==> src/rtl/imm_encoder.sv <==
// imm_encoder: packs a signed 32-bit immediate into the RV32 bit positions
// of the selected instruction format (I/B/U/S/J) and merges it into a base
// instruction word. Two-stage valid/ready pipeline with a saturating count
// of emitted error results.
//
// Build option: define IMM_ENC_RANGECHK_EN to flag out-of-range and
// misaligned immediates on out_err. Without it, only illegal formats
// (5-7) raise out_err. Immediates that do not fit are always truncated.
module imm_encoder #(
  parameter int CNT_W = 16
) (
  input  logic             clk,
  input  logic             reset,
  input  logic             in_valid,
  output logic             in_ready,
  input  logic [2:0]       in_fmt,
  input  logic [31:0]      in_imm,
  input  logic [31:0]      in_base,
  output logic             out_valid,
  input  logic             out_ready,
  output logic [31:0]      out_instr,
  output logic             out_err,
  output logic [CNT_W-1:0] err_count
);

  localparam logic [2:0] FMT_I = 3'd0;
  localparam logic [2:0] FMT_B = 3'd1;
  localparam logic [2:0] FMT_U = 3'd2;
  localparam logic [2:0] FMT_S = 3'd3;
  localparam logic [2:0] FMT_J = 3'd4;

  logic             s1_valid_q, s1_valid_d;
  logic [31:0]      s1_instr_q, s1_instr_d;
  logic             s1_err_q,   s1_err_d;
  logic             s2_valid_q, s2_valid_d;
  logic [31:0]      s2_instr_q, s2_instr_d;
  logic             s2_err_q,   s2_err_d;
  logic [CNT_W-1:0] err_cnt_q,  err_cnt_d;

  logic [31:0] enc_instr;
  logic        enc_err;
  logic        s1_adv;
  logic        s2_adv;

`ifdef IMM_ENC_RANGECHK_EN
  // An immediate fits a field of width N when all bits above the field's
  // sign bit replicate it.
  logic hi11_same;
  logic hi12_same;
  logic hi20_same;
  assign hi11_same = (&in_imm[31:11]) | ~(|in_imm[31:11]);
  assign hi12_same = (&in_imm[31:12]) | ~(|in_imm[31:12]);
  assign hi20_same = (&in_imm[31:20]) | ~(|in_imm[31:20]);
`endif

  // Scatter the immediate into the format's bit positions; keep the rest of base.
  always_comb begin
    enc_instr = in_base;
    enc_err   = 1'b0;
    case (in_fmt)
      FMT_I: begin
        enc_instr = {in_imm[11:0], in_base[19:0]};
`ifdef IMM_ENC_RANGECHK_EN
        enc_err = ~hi11_same;
`endif
      end
      FMT_B: begin
        enc_instr = {in_imm[12], in_imm[10:5], in_base[24:12],
                     in_imm[4:1], in_imm[11], in_base[6:0]};
`ifdef IMM_ENC_RANGECHK_EN
        enc_err = ~hi12_same | in_imm[0];
`endif
      end
      FMT_U: begin
        enc_instr = {in_imm[31:12], in_base[11:0]};
`ifdef IMM_ENC_RANGECHK_EN
        enc_err = |in_imm[11:0];
`endif
      end
      FMT_S: begin
        enc_instr = {in_imm[11:5], in_base[24:12], in_imm[4:0], in_base[6:0]};
`ifdef IMM_ENC_RANGECHK_EN
        enc_err = ~hi11_same;
`endif
      end
      FMT_J: begin
        enc_instr = {in_imm[20], in_imm[10:1], in_imm[11], in_imm[19:12],
                     in_base[11:0]};
`ifdef IMM_ENC_RANGECHK_EN
        enc_err = ~hi20_same | in_imm[0];
`endif
      end
      default: begin
        // Unknown format: pass the base word through untouched and flag it.
        enc_instr = in_base;
        enc_err   = 1'b1;
      end
    endcase
  end

  // Stage advance conditions; S1 can refill in the same cycle S2 drains.
  assign s2_adv   = ~s2_valid_q | out_ready;
  assign s1_adv   = ~s1_valid_q | s2_adv;
  assign in_ready = ~reset & s1_adv;

  // Next-state for both pipeline stages and the saturating error counter.
  always_comb begin
    s1_valid_d = s1_valid_q;
    s1_instr_d = s1_instr_q;
    s1_err_d   = s1_err_q;
    s2_valid_d = s2_valid_q;
    s2_instr_d = s2_instr_q;
    s2_err_d   = s2_err_q;
    err_cnt_d  = err_cnt_q;

    if (s1_adv) begin
      s1_valid_d = in_valid;
      if (in_valid) begin
        s1_instr_d = enc_instr;
        s1_err_d   = enc_err;
      end
    end

    // S2 data only changes when it advances, so outputs hold while stalled.
    if (s2_adv) begin
      s2_valid_d = s1_valid_q;
      if (s1_valid_q) begin
        s2_instr_d = s1_instr_q;
        s2_err_d   = s1_err_q;
      end
    end

    if (s2_valid_q && out_ready && s2_err_q && !(&err_cnt_q)) begin
      err_cnt_d = err_cnt_q + 1'b1;
    end
  end

  // State registers; reset drops anything in flight.
  always_ff @(posedge clk) begin
    if (reset) begin
      s1_valid_q <= 1'b0;
      s1_instr_q <= '0;
      s1_err_q   <= 1'b0;
      s2_valid_q <= 1'b0;
      s2_instr_q <= '0;
      s2_err_q   <= 1'b0;
      err_cnt_q  <= '0;
    end else begin
      s1_valid_q <= s1_valid_d;
      s1_instr_q <= s1_instr_d;
      s1_err_q   <= s1_err_d;
      s2_valid_q <= s2_valid_d;
      s2_instr_q <= s2_instr_d;
      s2_err_q   <= s2_err_d;
      err_cnt_q  <= err_cnt_d;
    end
  end

  assign out_valid = s2_valid_q;
  assign out_instr = s2_instr_q;
  assign out_err   = s2_err_q;
  assign err_count = err_cnt_q;

endmodule

==> config.mk <==
export PLATFORM = ihp-sg13g2
export DESIGN_NAME = imm_encoder
export DESIGN_NICKNAME = d
export VERILOG_FILES = /design/src/rtl/imm_encoder.sv
export SDC_FILE = /design/constraint.sdc
export NUM_CORES = 1
export LEC_CHECK = 0
export ABC_AREA = 1
export BUFFER_PORTS_ARGS = -buffer_cell sg13g2_buf_2
export CAP_MARGIN = 20
export CORE_AREA = 20 20 140 143
export DETAILED_ROUTE_END_ITERATION = 12
export DIE_AREA = 0 0 160 163
export PLACE_DENSITY = 0.84
export SLEW_MARGIN = 40
export SYNTH_ARGS = -nofsm -noshare
export SYNTH_HDL_FRONTEND = slang
export SYNTH_SLANG_ARGS = --single-unit
==> constraint.sdc <==
create_clock -name clk -period 1.4 [get_ports clk]
set_clock_uncertainty 0.05 [all_clocks]
set_input_delay 0.28 -clock clk [delete_from_list [all_inputs] [get_ports clk]]
set_output_delay 0.28 -clock clk [all_outputs]
set_load 0.005 [all_outputs]
Yosys cells after proc, flatten, opt, wreduce, memory -nomap -nowiden:

Cells that the tools add are included.

* bits in registers: 84
* input port bits: 71
* output and inout bits: 51
* logic and storage cells: 29

* add/subtract/negate cells: 1
* eq/ne operators: 4
* mux-type cells: 2
* bitwise operators: 6
* reduce and logical (&&, ||, !) cells: 9

Operators with widths (number)
* $pmux 32 s5: 1
* $add 16x1->16 const B: 1
* $reduce_and 16->1: 1
* $eq 3x2->1 const B: 2
* $reduce_or 5->1: 1
* $reduce_and 2->1: 2
* $eq 3x1->1 const B: 1
* $eq 3x3->1 const B: 1
* $logic_and 1x1->1: 3
* $logic_not 3->1: 1
* $not 1->1: 3
* $or 1x1->1: 2
* $and 1x1->1: 1
* $logic_not 1->1: 1
* $mux 1: 1

Logic depth before layout (Yosys ltp):

Gate-level depths: netlist (run 1).

* depth after elaboration: 4
* depth in mapped cells: 10
* depth with buffers taken out: 10

Least setup slack after synthesis (run 1):

No wires, ideal clock.

* kind: register to register
* start: register err_cnt_q[1] (netlist: err_count[1])
* end: register err_cnt_q[0] (netlist: err_count[0])
* setup time: 0.121 ns
* data arrival time: 1.146 ns
* required time: 1.229 ns
* setup slack: 0.083 ns
* stages on the path, launching flop included: 11
* path buffers: 2
* clock period less this slack: 1.317 ns
* path through: dfrbpq_1 > nand2_2 > nor3_2 > nand4_1 > nor3_2 > nand4_1 > buf_4 > buf_8 > nand2_1 > nand2_1 > a21oi_2

* longest elaborated chain between the ends: 3

Ends and longest elaborated chain
* from (decl): line 38 `logic [CNT_W-1:0] err_cnt_q, err_cnt_d;`
* from (signal assigned): line 155 `err_cnt_q <= err_cnt_d;`
* $reduce_and 16->1: line 133 `if (s2_valid_q && out_ready && s2_err_q && !(&err_cnt_q)) begin`
* $logic_not 1->1: line 133
* $logic_and 1x1->1: line 133

No other way between the ends.
A chain may end at the register's enable or synchronous reset.

Final worst setup path (run 1):

* start: register err_cnt_q[2] (netlist: err_count[2])
* end: register err_cnt_q[1] (netlist: err_count[1])

The elaborated chain is that of the path after synthesis.

==> results of run 1 <==
-- cell type report --
| cell class | instances | area (um2) |
|---|---|---|
| Inverter | 70 | 384.7 |
| Tie cell | 84 | 609.6 |
| Clock inverter | 12 | 65.32 |
| Fill cell | 682 | 4140 |
| Clock buffer | 17 | 391.9 |
| Sequential cell | 84 | 4121 |
| Multi-Input combinational cell | 292 | 2676 |
| Timing Repair Buffer | 187 | 1617 |
-- repair_timing --
action	in CTS	in global routing
endpoints found under the hold margin	0	0
pin swaps	3	6
endpoints found under the setup margin	11	17
gates resized for setup	3	14
setup buffers	6	2
-- flip-flops by register name (all words and copies together) (netlist names) --
signal and flops:
out_instr 32, s1_instr_q 32, err_count 16, out_err 1, out_valid 1, s1_err_q 1, s1_valid_q 1
-- synthesized netlist by cell type --
master / count / share of area, %
a21oi_1: 93 / 11
a21oi_2: 1 / 0.20
a221oi_1: 5 / 0.98
a22oi_1: 8 / 1.2
and2_1: 2 / 0.25
buf_1: 22 / 2.2
buf_2: 2 / 0.25
buf_4: 2 / 0.39
buf_8: 1 / 0.32
dfrbpq_1: 84 / 56
inv_1: 70 / 5.2
nand2_1: 36 / 3.5
nand2_2: 4 / 0.59
nand2b_1: 2 / 0.25
nand3_1: 14 / 1.7
nand4_1: 3 / 0.44
nor2_1: 27 / 2.7
nor2_2: 2 / 0.29
nor2b_1: 16 / 2.0
nor2b_2: 1 / 0.17
nor3_1: 2 / 0.25
nor3_2: 3 / 0.66
nor4_1: 1 / 0.15
o21ai_1: 68 / 8.4
tiehi: 1 / 0.098
xnor2_1: 3 / 0.59
xor2_1: 1 / 0.20
-- metal layers --
layer | global-route usage [%] | share of wire [%] | vias up
Metal1 | - | - | 2094
Metal2 | 22.32 | 54 | 1715
Metal3 | 13.26 | 43 | 111
Metal4 | 0.1235 | 3.1 | 0
Metal5 | 0 | 0 | -
-- worst min-delay path, stage by stage --
cell and delay [ns]:
buf_2 0.06, inv_1 0.03, a21oi_1 0.05
-- cells by family after synthesis --
family / Yosys count / synth area share (%)
compound gates: 175 / 22.15
xor+xnor: 4 / 0.7867
buf+inv: 97 / 8.285
flops: 84 / 55.75
other cells: 1 / 0.09833
simple gates: 113 / 12.93
-- path summary, 6_finish.rpt --
kind | to | cells after the start
hold reg to reg | out_instr[6]$_SDFFE_PP0P_ | 2
setup / recovery | err_count[1]$_SDFFE_PP0P_ | 11
setup reg to reg | err_count[1]$_SDFFE_PP0P_ | 11
hold / removal | s1_instr_q[5]$_SDFFE_PP0P_ | 3
-- layout by cell type (no fill, tap or decap), drive strengths merged, types with 5 or more instances in the layout --
cell type,netlist,layout
o21ai,68,68
a221oi,5,5
nor2b,17,17
a21oi,94,94
nor2,29,29
tiehi,1,84
a22oi,8,8
dfrbpq,84,84
nand2,40,40
buf,27,204
inv,70,82
nand3,14,14
nor3,5,5
-- stage by stage --
step	power, mW	TNS (ns)	utilization (%)	hold slack, ns	setup WS [ns]
finish	5.378	0	70.44	0.05839	0.05624
floorplan	3.682	0	-	0.2229	0.08292
global placement	3.877	0	66.47	0.2235	0.05640
detailed placement	3.895	-0.2876	66.47	0.2299	-0.04838
global route	5.570	-0.2322	70.44	0.03819	-0.04073
CTS	5.403	0	70.09	0.04730	0.0003930
-- power by group --
| group | switching, mW | internal, mW |
|---|---|---|
| logic | 0.242 | 0.175 |
| clock network | 0.620 | 0.887 |
| registers | 0.0469 | 3.41 |
| total | 0.909 | 4.47 |
==> out/metrics.cfg, run 1 <==
[global_route]
grt_usage_pct = 8.632
grt_pass1_wl_mm = 25.22
grt_overflow_total = 0
antenna_found_initial = 0
grt_pass1_vias = 3996
grt_max_degree = 17

[run]
maxCapViolations = 0

[synth]
synth_cells = 474
ys_ff_latch = 84
syn_avg_cell_area_um2 = 15.57
yosysWarningCount = 1
ys_types = 27
synthesis.area_mm2 = 0.007381
yosysSeqAreaShare_pct = 55.75

[status]
status = finished, violations left
violations = max-fanout violations

[worst_setup_path]
path_buf_inv = 4
cpLargestDelayFamily = simple AND/OR/NAND/NOR gates
slowest_delay_ns = 0.20
arrival_ns = 1.51
end_kind = flop
start_kind = flop
reg2reg_from = err_count[2]$_SDFFE_PP0P_
cp-startpoint = err_count[2]$_SDFFE_PP0P_
r2r_slack_ns = 0.06
crit_type = flop to flop
critPathMaxFanout = 8
worst_ep_required_time_ns = 1.56
slowest_stage = dfrbpq_1
crit_chain = inv_2, nor3_2, nand4_1, buf_2, nor3_2, nand4_1, buf_4, buf_2, nand3_1, nand2_1, nor2_2

[finish]
num_antenna_cells = 0
drive_above_1_share_pct = 23.06
nets = 807
syn_to_final_growth_pct = 33.65
fin_cells = 746
design_area_mm2 = 0.009865

[hold_path]
hp-start = in_base[5]
hold_path.class = primary input to flop

[routing]
antenna_left = 0
wl_metal2_mm = 8.801
vias = 3920
totalWireLength_mm = 16.38
viasPerCell = 5.255
wl_per_cell_um = 21.95
dr_wl_metal3_mm = 7.063
wl_metal4_um = 512
drtPass1Iterations = 4
drc_errors = 0
drtIter0Drc = 211

[clock_network]
h-tree-depth = 4
cts_buffers = 17
clkSinkCount = 84
clock_latency_ns = 0.34
cts_tree = built
cts_buffer_depth = 2
root_buffer = buf_4
clk_pin_slew_worst_paths_ns = 0.03
postCtsHoldBufs = 0

[pwr]
p_leak_nw = 312.5
p_per_area_mw_per_mm2 = 545.2
ir_drop_mv = 5.237

[sta]
drv_fanout = 1
drv_slew = 0
max_clock_freq_mhz = 744.2
rsz0062_at_grt = yes
max_slew_margin_pct = 92.31
setup_viol = 0
hold_violations = 0
fin_crit_ns = 1.344
post-route-period-util_pct = 95.98
worst_pin_slew_ns = 0.1929

[die]
rows = 31
die_x_um = 160
core-area_mm2 = 0.01401
die_area_mm2 = 0.02608
initial_core_util_pct = 52.70
tap_cells = 0
num_io_pins = 122
die_h_um = 163

[placement]
placedCellCount = 710
post_dp_cell_area_mm2 = 0.009310
hpwl_mm = 13.22
io_buffers = 121
gp_congestion = 0.6034

No activity file was read; power rests on OpenSTA's default activity.
==> run 2, diff against run 1 <==
Settings changed: ABC_AREA 1 to not set, CORE_AREA 20 20 140 143 to 20 20 142 145, DIE_AREA 0 0 160 163 to 0 0 162 165, PLACE_DENSITY 0.84 to 0.85.
==> run 2 against run 1 <==
The flow still finishes with violations (max-fanout violations). Critical path depth fell by 7. Clock-buffer cell count did not move. Combinational power fell by 1%. Design area rose by 3.4%. Core utilization fell by 0.98 points. Synthesized cell count rose by 6.3%. Die area rose by 2.5%. Fmax rose by 4.5%. Worst hold slack improved by 0.0095 ns. Critical endpoint is now err_count[10]$_SDFFE_PP0P_. Highest routed layer unchanged.
==> out/metrics.cfg, run 2 <==
[routing]
wl_per_cell_um = 23.20  ; +5.7%
drtPass1Iterations = 4  ; unchanged
drc_errors = 0  ; unchanged
wl_metal4_um = 497  ; -2.9%
wl_metal2_mm = 10.13  ; +15%
vias = 4148  ; +5.8%
totalWireLength_mm = 17.49  ; +6.8%
viasPerCell = 5.501  ; +4.7%
drtIter0Drc = 231  ; +9.5%
dr_wl_metal3_mm = 6.862  ; -2.8%
top_layer_used = Metal4
antenna_left = 0  ; unchanged

[synth]
yosysSeqAreaShare_pct = 52.25  ; -3.5 points
ys_ff_latch = 84  ; unchanged
yosys.area.top_type_share_pct = 52.25  ; -3.5 points
ys_types = 26  ; -3.7%
synth_common_cells = nand2_1, dfrbpq_1, a21oi_1
synth_cells = 504  ; +6.3%
synth.most_common_cell = nand2_1
synth_area_leaders = dfrbpq_1, nand2_1, a21oi_1, mux2_1, o21ai_1
syn_avg_cell_area_um2 = 15.63  ; +0.36%
synth-main-ff-cell = dfrbpq_1
yosysWarningCount = 1  ; unchanged
synthesis.area_mm2 = 0.007876  ; +6.7%
synth_top_area_cell = dfrbpq_1

[worst_setup_path]
crit_chain = and4_1, nand4_1, nor3_1, mux2_1
slowest_delay_ns = 0.26  ; +0.06 ns
critPathMaxFanout = 8  ; unchanged
worst_ep_required_time_ns = 1.57  ; about the same
ff2ff_path_depth = 4  ; -7
arrival_ns = 1.46  ; -0.05 ns
end_kind = flop
crit_type = flop to flop
r2r-end = err_count[10]$_SDFFE_PP0P_
reg2reg_from = err_count[0]$_SDFFE_PP0P_
start_kind = flop
r2r_slack_ns = 0.11  ; +0.06 ns
slowest_stage = dfrbpq_1

[status]
violations = max-fanout violations
status = finished, violations left

[hold_path]
hp-start = in_base[6]
hold_path.class = primary input to flop
hold_end = s1_instr_q[6]$_SDFFE_PP0P_
hold_depth = 3  ; unchanged

[clock_network]
post-cts-setup-buffers = 0  ; -6
cts_buffers = 17  ; unchanged
clkSinkCount = 84  ; unchanged
cts_tree = built
cts.repair.resized = 0  ; -3
postCtsHoldBufs = 0  ; unchanged
h-tree-depth = 4  ; unchanged
root_buffer = buf_4
clock_latency_ns = 0.33  ; about the same
cts_buffer_depth = 2  ; unchanged
clk_pin_slew_worst_paths_ns = 0.03  ; about the same

[pwr]
p_per_area_mw_per_mm2 = 520.3  ; -4.6%
p_leak_nw = 332.5  ; +6.4%
ir_drop_mv = 14.73  ; +180%

[global_route]
grt_max_degree = 17  ; unchanged
grt_pass1_wl_mm = 27.47  ; +8.9%
grt_overflow_total = 0  ; unchanged
grt_usage_pct = 9.084  ; +0.45 points
grt_pass1_vias = 4130  ; +3.4%
antenna_found_initial = 0  ; unchanged

[die]
core-area_mm2 = 0.01469  ; +4.9%
rows = 32  ; +3.2%
tap_cells = 0  ; unchanged
die_h_um = 165  ; +1.2%
die_area_mm2 = 0.02673  ; +2.5%
die_x_um = 162  ; +1.3%
initial_core_util_pct = 53.62  ; +0.92 points
num_io_pins = 122  ; unchanged

[sta]
drv_slew = 0  ; unchanged
drv_fanout = 1  ; unchanged
setup_viol = 0  ; unchanged
layout_setup_ws_ns = 0.1144  ; +0.05813 ns
hold_violations = 0  ; unchanged
fin_tns_setup_ns = 0  ; unchanged
post-route-period-util_pct = 91.83  ; -4.2 points
max_clock_freq_mhz = 777.8  ; +4.5%
max_slew_margin_pct = 88.18  ; -4.1 points
rsz0062_at_grt = no
worst_pin_slew_ns = 0.2964  ; +0.1034 ns
fin_crit_ns = 1.286  ; -0.05813 ns

[placement]
hpwl_mm = 14.53  ; +9.9%
io_buffers = 121  ; unchanged
post-place-ws_ns = 0.04577  ; +0.09415 ns
gp_congestion = 0.5735  ; -5.0%

[run]
maxCapViolations = 0  ; unchanged

[finish]
layout_common_cells = buf_2, nand2_1, dfrbpq_1, tiehi, a21oi_1
drive_above_1_share_pct = 19.63  ; -3.4 points
final_common_cell = buf_2
num_antenna_cells = 0  ; unchanged
syn_to_final_growth_pct = 29.53
nets = 815  ; +0.99%

run 2: per-stage QoR:
stage	instance area, um2	cells	hold WS, ns	total power, mW	util (%)
2_1_floorplan	8479	587	0.2221	3.645	-
3_3_place_gp	9729	723	0.2266	3.808	66.23
3_5_place_dp	9729	723	0.2340	3.829	66.23
4_1_cts	10190	752	0.05668	5.333	69.34
5_1_grt	10200	754	0.05243	5.475	69.45
6_report	10200	754	0.06786	5.309	69.45
run 2: cell families (layout without fill, tap and decap cells):
group | count (synthesis) | after routing | synth area share [%]
AND/OR/NAND/NOR | 207 | 207 | 22.18
AO/OA/AOI/OAI | 117 | 117 | 14.44
flip-flops | 84 | 84 | 52.25
buffers and inverters | 73 | 240 | 6.013
multiplexers | 21 | 21 | 4.838
other | 1 | 84 | 0.09215
XOR/XNOR | 1 | 1 | 0.1843
run 2: critical path, delay by kind of cell (launching register included):
family,cells,cell delay (ns)
mux,1,0.20
flops,1,0.26
simple gates,3,0.67
run 2: per-layer routing:
layer   up-vias  track usage (%)
Metal5        -                0
Metal4        0          0.08746
Metal3      119            12.39
Metal2     1863            25.64
Metal1     2166                -
run 2: report_power, final:
part	internal, mW	switching, mW	total, mW
sequential	3.36	0.0336	3.39
clock	0.887	0.618	1.51
combinational	0.183	0.228	0.411
total	4.43	0.880	5.31
run 2: worst max-delay path by stage:
stage | startpoint | to | slack, ns | depth (start not counted)
after global routing | err_count[0]$_SDFFE_PP0P_ | err_count[10]$_SDFFE_PP0P_ | 0.03 | 4
after detailed placement | out_ready | s1_instr_q[27]$_SDFFE_PP0P_ | 0.05 | 5
after global placement | out_ready | s1_instr_q[29]$_SDFFE_PP0P_ | 0.11 | 5
final | err_count[0]$_SDFFE_PP0P_ | err_count[10]$_SDFFE_PP0P_ | 0.11 | 4
after floorplan | out_ready | err_count[10]$_SDFFE_PP0P_ | 0.20 | 6
after CTS | err_count[7]$_SDFFE_PP0P_ | err_count[6]$_SDFFE_PP0P_ | 0.08 | 4
run 2: area by class of cell:
type	count	area [um2]
Multi-Input combinational cell	346	3280
Inverter	34	185.1
Timing Repair Buffer	177	1555
Clock buffer	17	391.9
Sequential cell	84	4115
Clock inverter	12	65.32
Tie cell	84	609.6
Fill cell	729	4487
==> run 3, diff against run 2 <==
Settings changed: CORE_AREA 20 20 142 145 to 20 20 138 141, DIE_AREA 0 0 162 165 to 0 0 158 161, PLACE_DENSITY 0.85 to 0.9.
Clock period 1.4 ns to 1.65 ns, I/O delays scaled along.
==> run 3 against run 2 <==
The flow still finishes with violations (max-fanout violations). Via count decreased by 0.14%. Sequential share of layout area increased by 0.51 points. First-iteration DRC count increased by 3.9%. Fmax decreased by 7.4%. Routed wire length decreased by 2.4%. Final cell count decreased by 1.9%. Die area decreased by 4.8%. Worst setup slack improved by 0.15 ns.
==> out/metrics.cfg, run 3 (same netlist as run 2, synthesis figures left out) <==
[placement]
placedCellCount = 711  ; -1.7%
post_dp_cell_area_mm2 = 0.009618  ; -1.1%
hpwl_mm = 14.00  ; -3.7%
io_buffers = 121  ; unchanged
gp_congestion = 0.6077  ; +6.0%

[clock_network]
root_buffer = buf_4
cts_buffers = 17  ; unchanged
postCtsHoldBufs = 0  ; unchanged
post-cts-setup-buffers = 0  ; unchanged
clkSinkCount = 84  ; unchanged
cts_buffer_depth = 2  ; unchanged
clock_latency_ns = 0.34  ; about the same
h-tree-depth = 4  ; unchanged
cts.repair.resized = 0  ; unchanged
clk_pin_slew_worst_paths_ns = 0.03  ; about the same
cts_tree = built

[worst_setup_path]
crit_type = flop to flop
crit_chain = nand4_1, nor4_1, a21oi_1, nor3_1
start_kind = flop
end_kind = flop
critPathMaxFanout = 7  ; -1
slowest_stage = nor4_1
worst_ep_required_time_ns = 1.81  ; +0.24 ns
arrival_ns = 1.55  ; +0.09 ns
slowest_delay_ns = 0.42  ; +0.16 ns

[sta]
fin_tns_setup_ns = 0  ; unchanged
hold_violations = 0  ; unchanged
setup_viol = 0  ; unchanged
max_slew_margin_pct = 83.75  ; -4.4 points
post-route-period-util_pct = 84.13  ; -7.7 points
worst_pin_slew_ns = 0.4075  ; +0.1111 ns
drv_fanout = 1  ; unchanged
max_clock_freq_mhz = 720.4  ; -7.4%
drv_slew = 0  ; unchanged
fin_crit_ns = 1.388  ; +0.1025 ns
rsz0062_at_grt = no

[routing]
drtPass1Iterations = 4  ; unchanged
wl_per_cell_um = 23.07  ; -0.54%
drc_errors = 0  ; unchanged
totalWireLength_mm = 17.07  ; -2.4%
drtIter0Drc = 240  ; +3.9%
antenna_left = 0  ; unchanged
viasPerCell = 5.597  ; +1.7%
vias = 4142  ; -0.14%

[pwr]
p_per_area_mw_per_mm2 = 446.7  ; -14%
ir_drop_mv = 13.47  ; -8.6%
p_leak_nw = 287.7  ; -13%

[finish]
nets = 801  ; -1.7%
final_common_cell = buf_2
syn_to_final_growth_pct = 27.92
fin_cells = 740  ; -1.9%
num_antenna_cells = 0  ; unchanged
design_area_mm2 = 0.01008  ; -1.2%
layout_common_cells = buf_2, nand2_1, dfrbpq_1, tiehi, a21oi_1
final.fill_count = 630  ; -14%
drive_above_1_share_pct = 19.59  ; -0.034 points

[die]
num_io_pins = 122  ; unchanged
die_h_um = 161  ; -2.4%
initial_core_util_pct = 57.16  ; +3.5 points
die_area_mm2 = 0.02544  ; -4.8%
rows = 31  ; -3.1%
die_x_um = 158  ; -2.5%
core-area_mm2 = 0.01378  ; -6.2%
tap_cells = 0  ; unchanged

[status]
violations = max-fanout violations
status = finished, violations left

[global_route]
antenna_found_initial = 0  ; unchanged
grt_overflow_total = 0  ; unchanged
grt_max_degree = 17  ; unchanged
grt_pass1_wl_mm = 26.79  ; -2.5%
grt_pass1_vias = 4144  ; +0.34%
grt_usage_pct = 9.239  ; +0.16 points

[run]
maxCapViolations = 0  ; unchanged

[hold_path]
hold_path.class = primary input to flop

[run 3: worst max-delay path, delay by kind of cell, from the launching register on]
kind / cells / cell delay, ns
and+or+nand+nor: 3 / 0.80
AOI/OAI and AO/OA: 1 / 0.15
DFF: 1 / 0.25
[run 3: per-layer routing]
layer   track usage (%)  wire [um]
Metal5                0          0
Metal4           0.2475        608
Metal3            13.50       7155
Metal2            24.32       9308
[run 3: path summary, 6_finish.rpt]
check	start	end	slack (ns)	cells after the start
setup / recovery	err_count[4]$_SDFFE_PP0P_	err_count[13]$_SDFFE_PP0P_	0.26	4
hold / removal	in_base[1]	s1_instr_q[1]$_SDFFE_PP0P_	0.11	3
setup reg to reg	err_count[4]$_SDFFE_PP0P_	err_count[13]$_SDFFE_PP0P_	0.26	4
hold reg to reg	s1_err_q$_SDFFE_PP0P_	out_err$_SDFFE_PP0P_	0.24	2
[run 3: cell type report]
type                    instances  area [um2]  share of cell area [%]
clock inverters                12       65.32                  0.6483
tie cells                      84       609.6                   6.051
inverters                      34       185.1                   1.837
clock buffers                  17       391.9                   3.890
flip-flops and latches         84        4115                   40.84
repair buffers                163        1428                   14.17
multi-input cells             346        3280                   32.56
[run 3: power breakdown]
part | internal, mW | switching [mW]
sequential | 2.85 | 0.0278
clock | 0.754 | 0.532
combinational | 0.150 | 0.188
total | 3.75 | 0.747
[run 3: through the flow]
step | power (mW) | util, % | hold slack (ns) | worst slack [ns]
2_1_floorplan | 3.093 | - | 0.2221 | 0.3983
3_3_place_gp | 3.222 | 69.80 | 0.2286 | 0.2804
3_5_place_dp | 3.238 | 69.80 | 0.2289 | 0.2537
4_1_cts | 4.520 | 73.11 | 0.1018 | 0.2942
5_1_grt | 4.651 | 73.11 | 0.09830 | 0.1460
6_report | 4.501 | 73.11 | 0.1140 | 0.2618
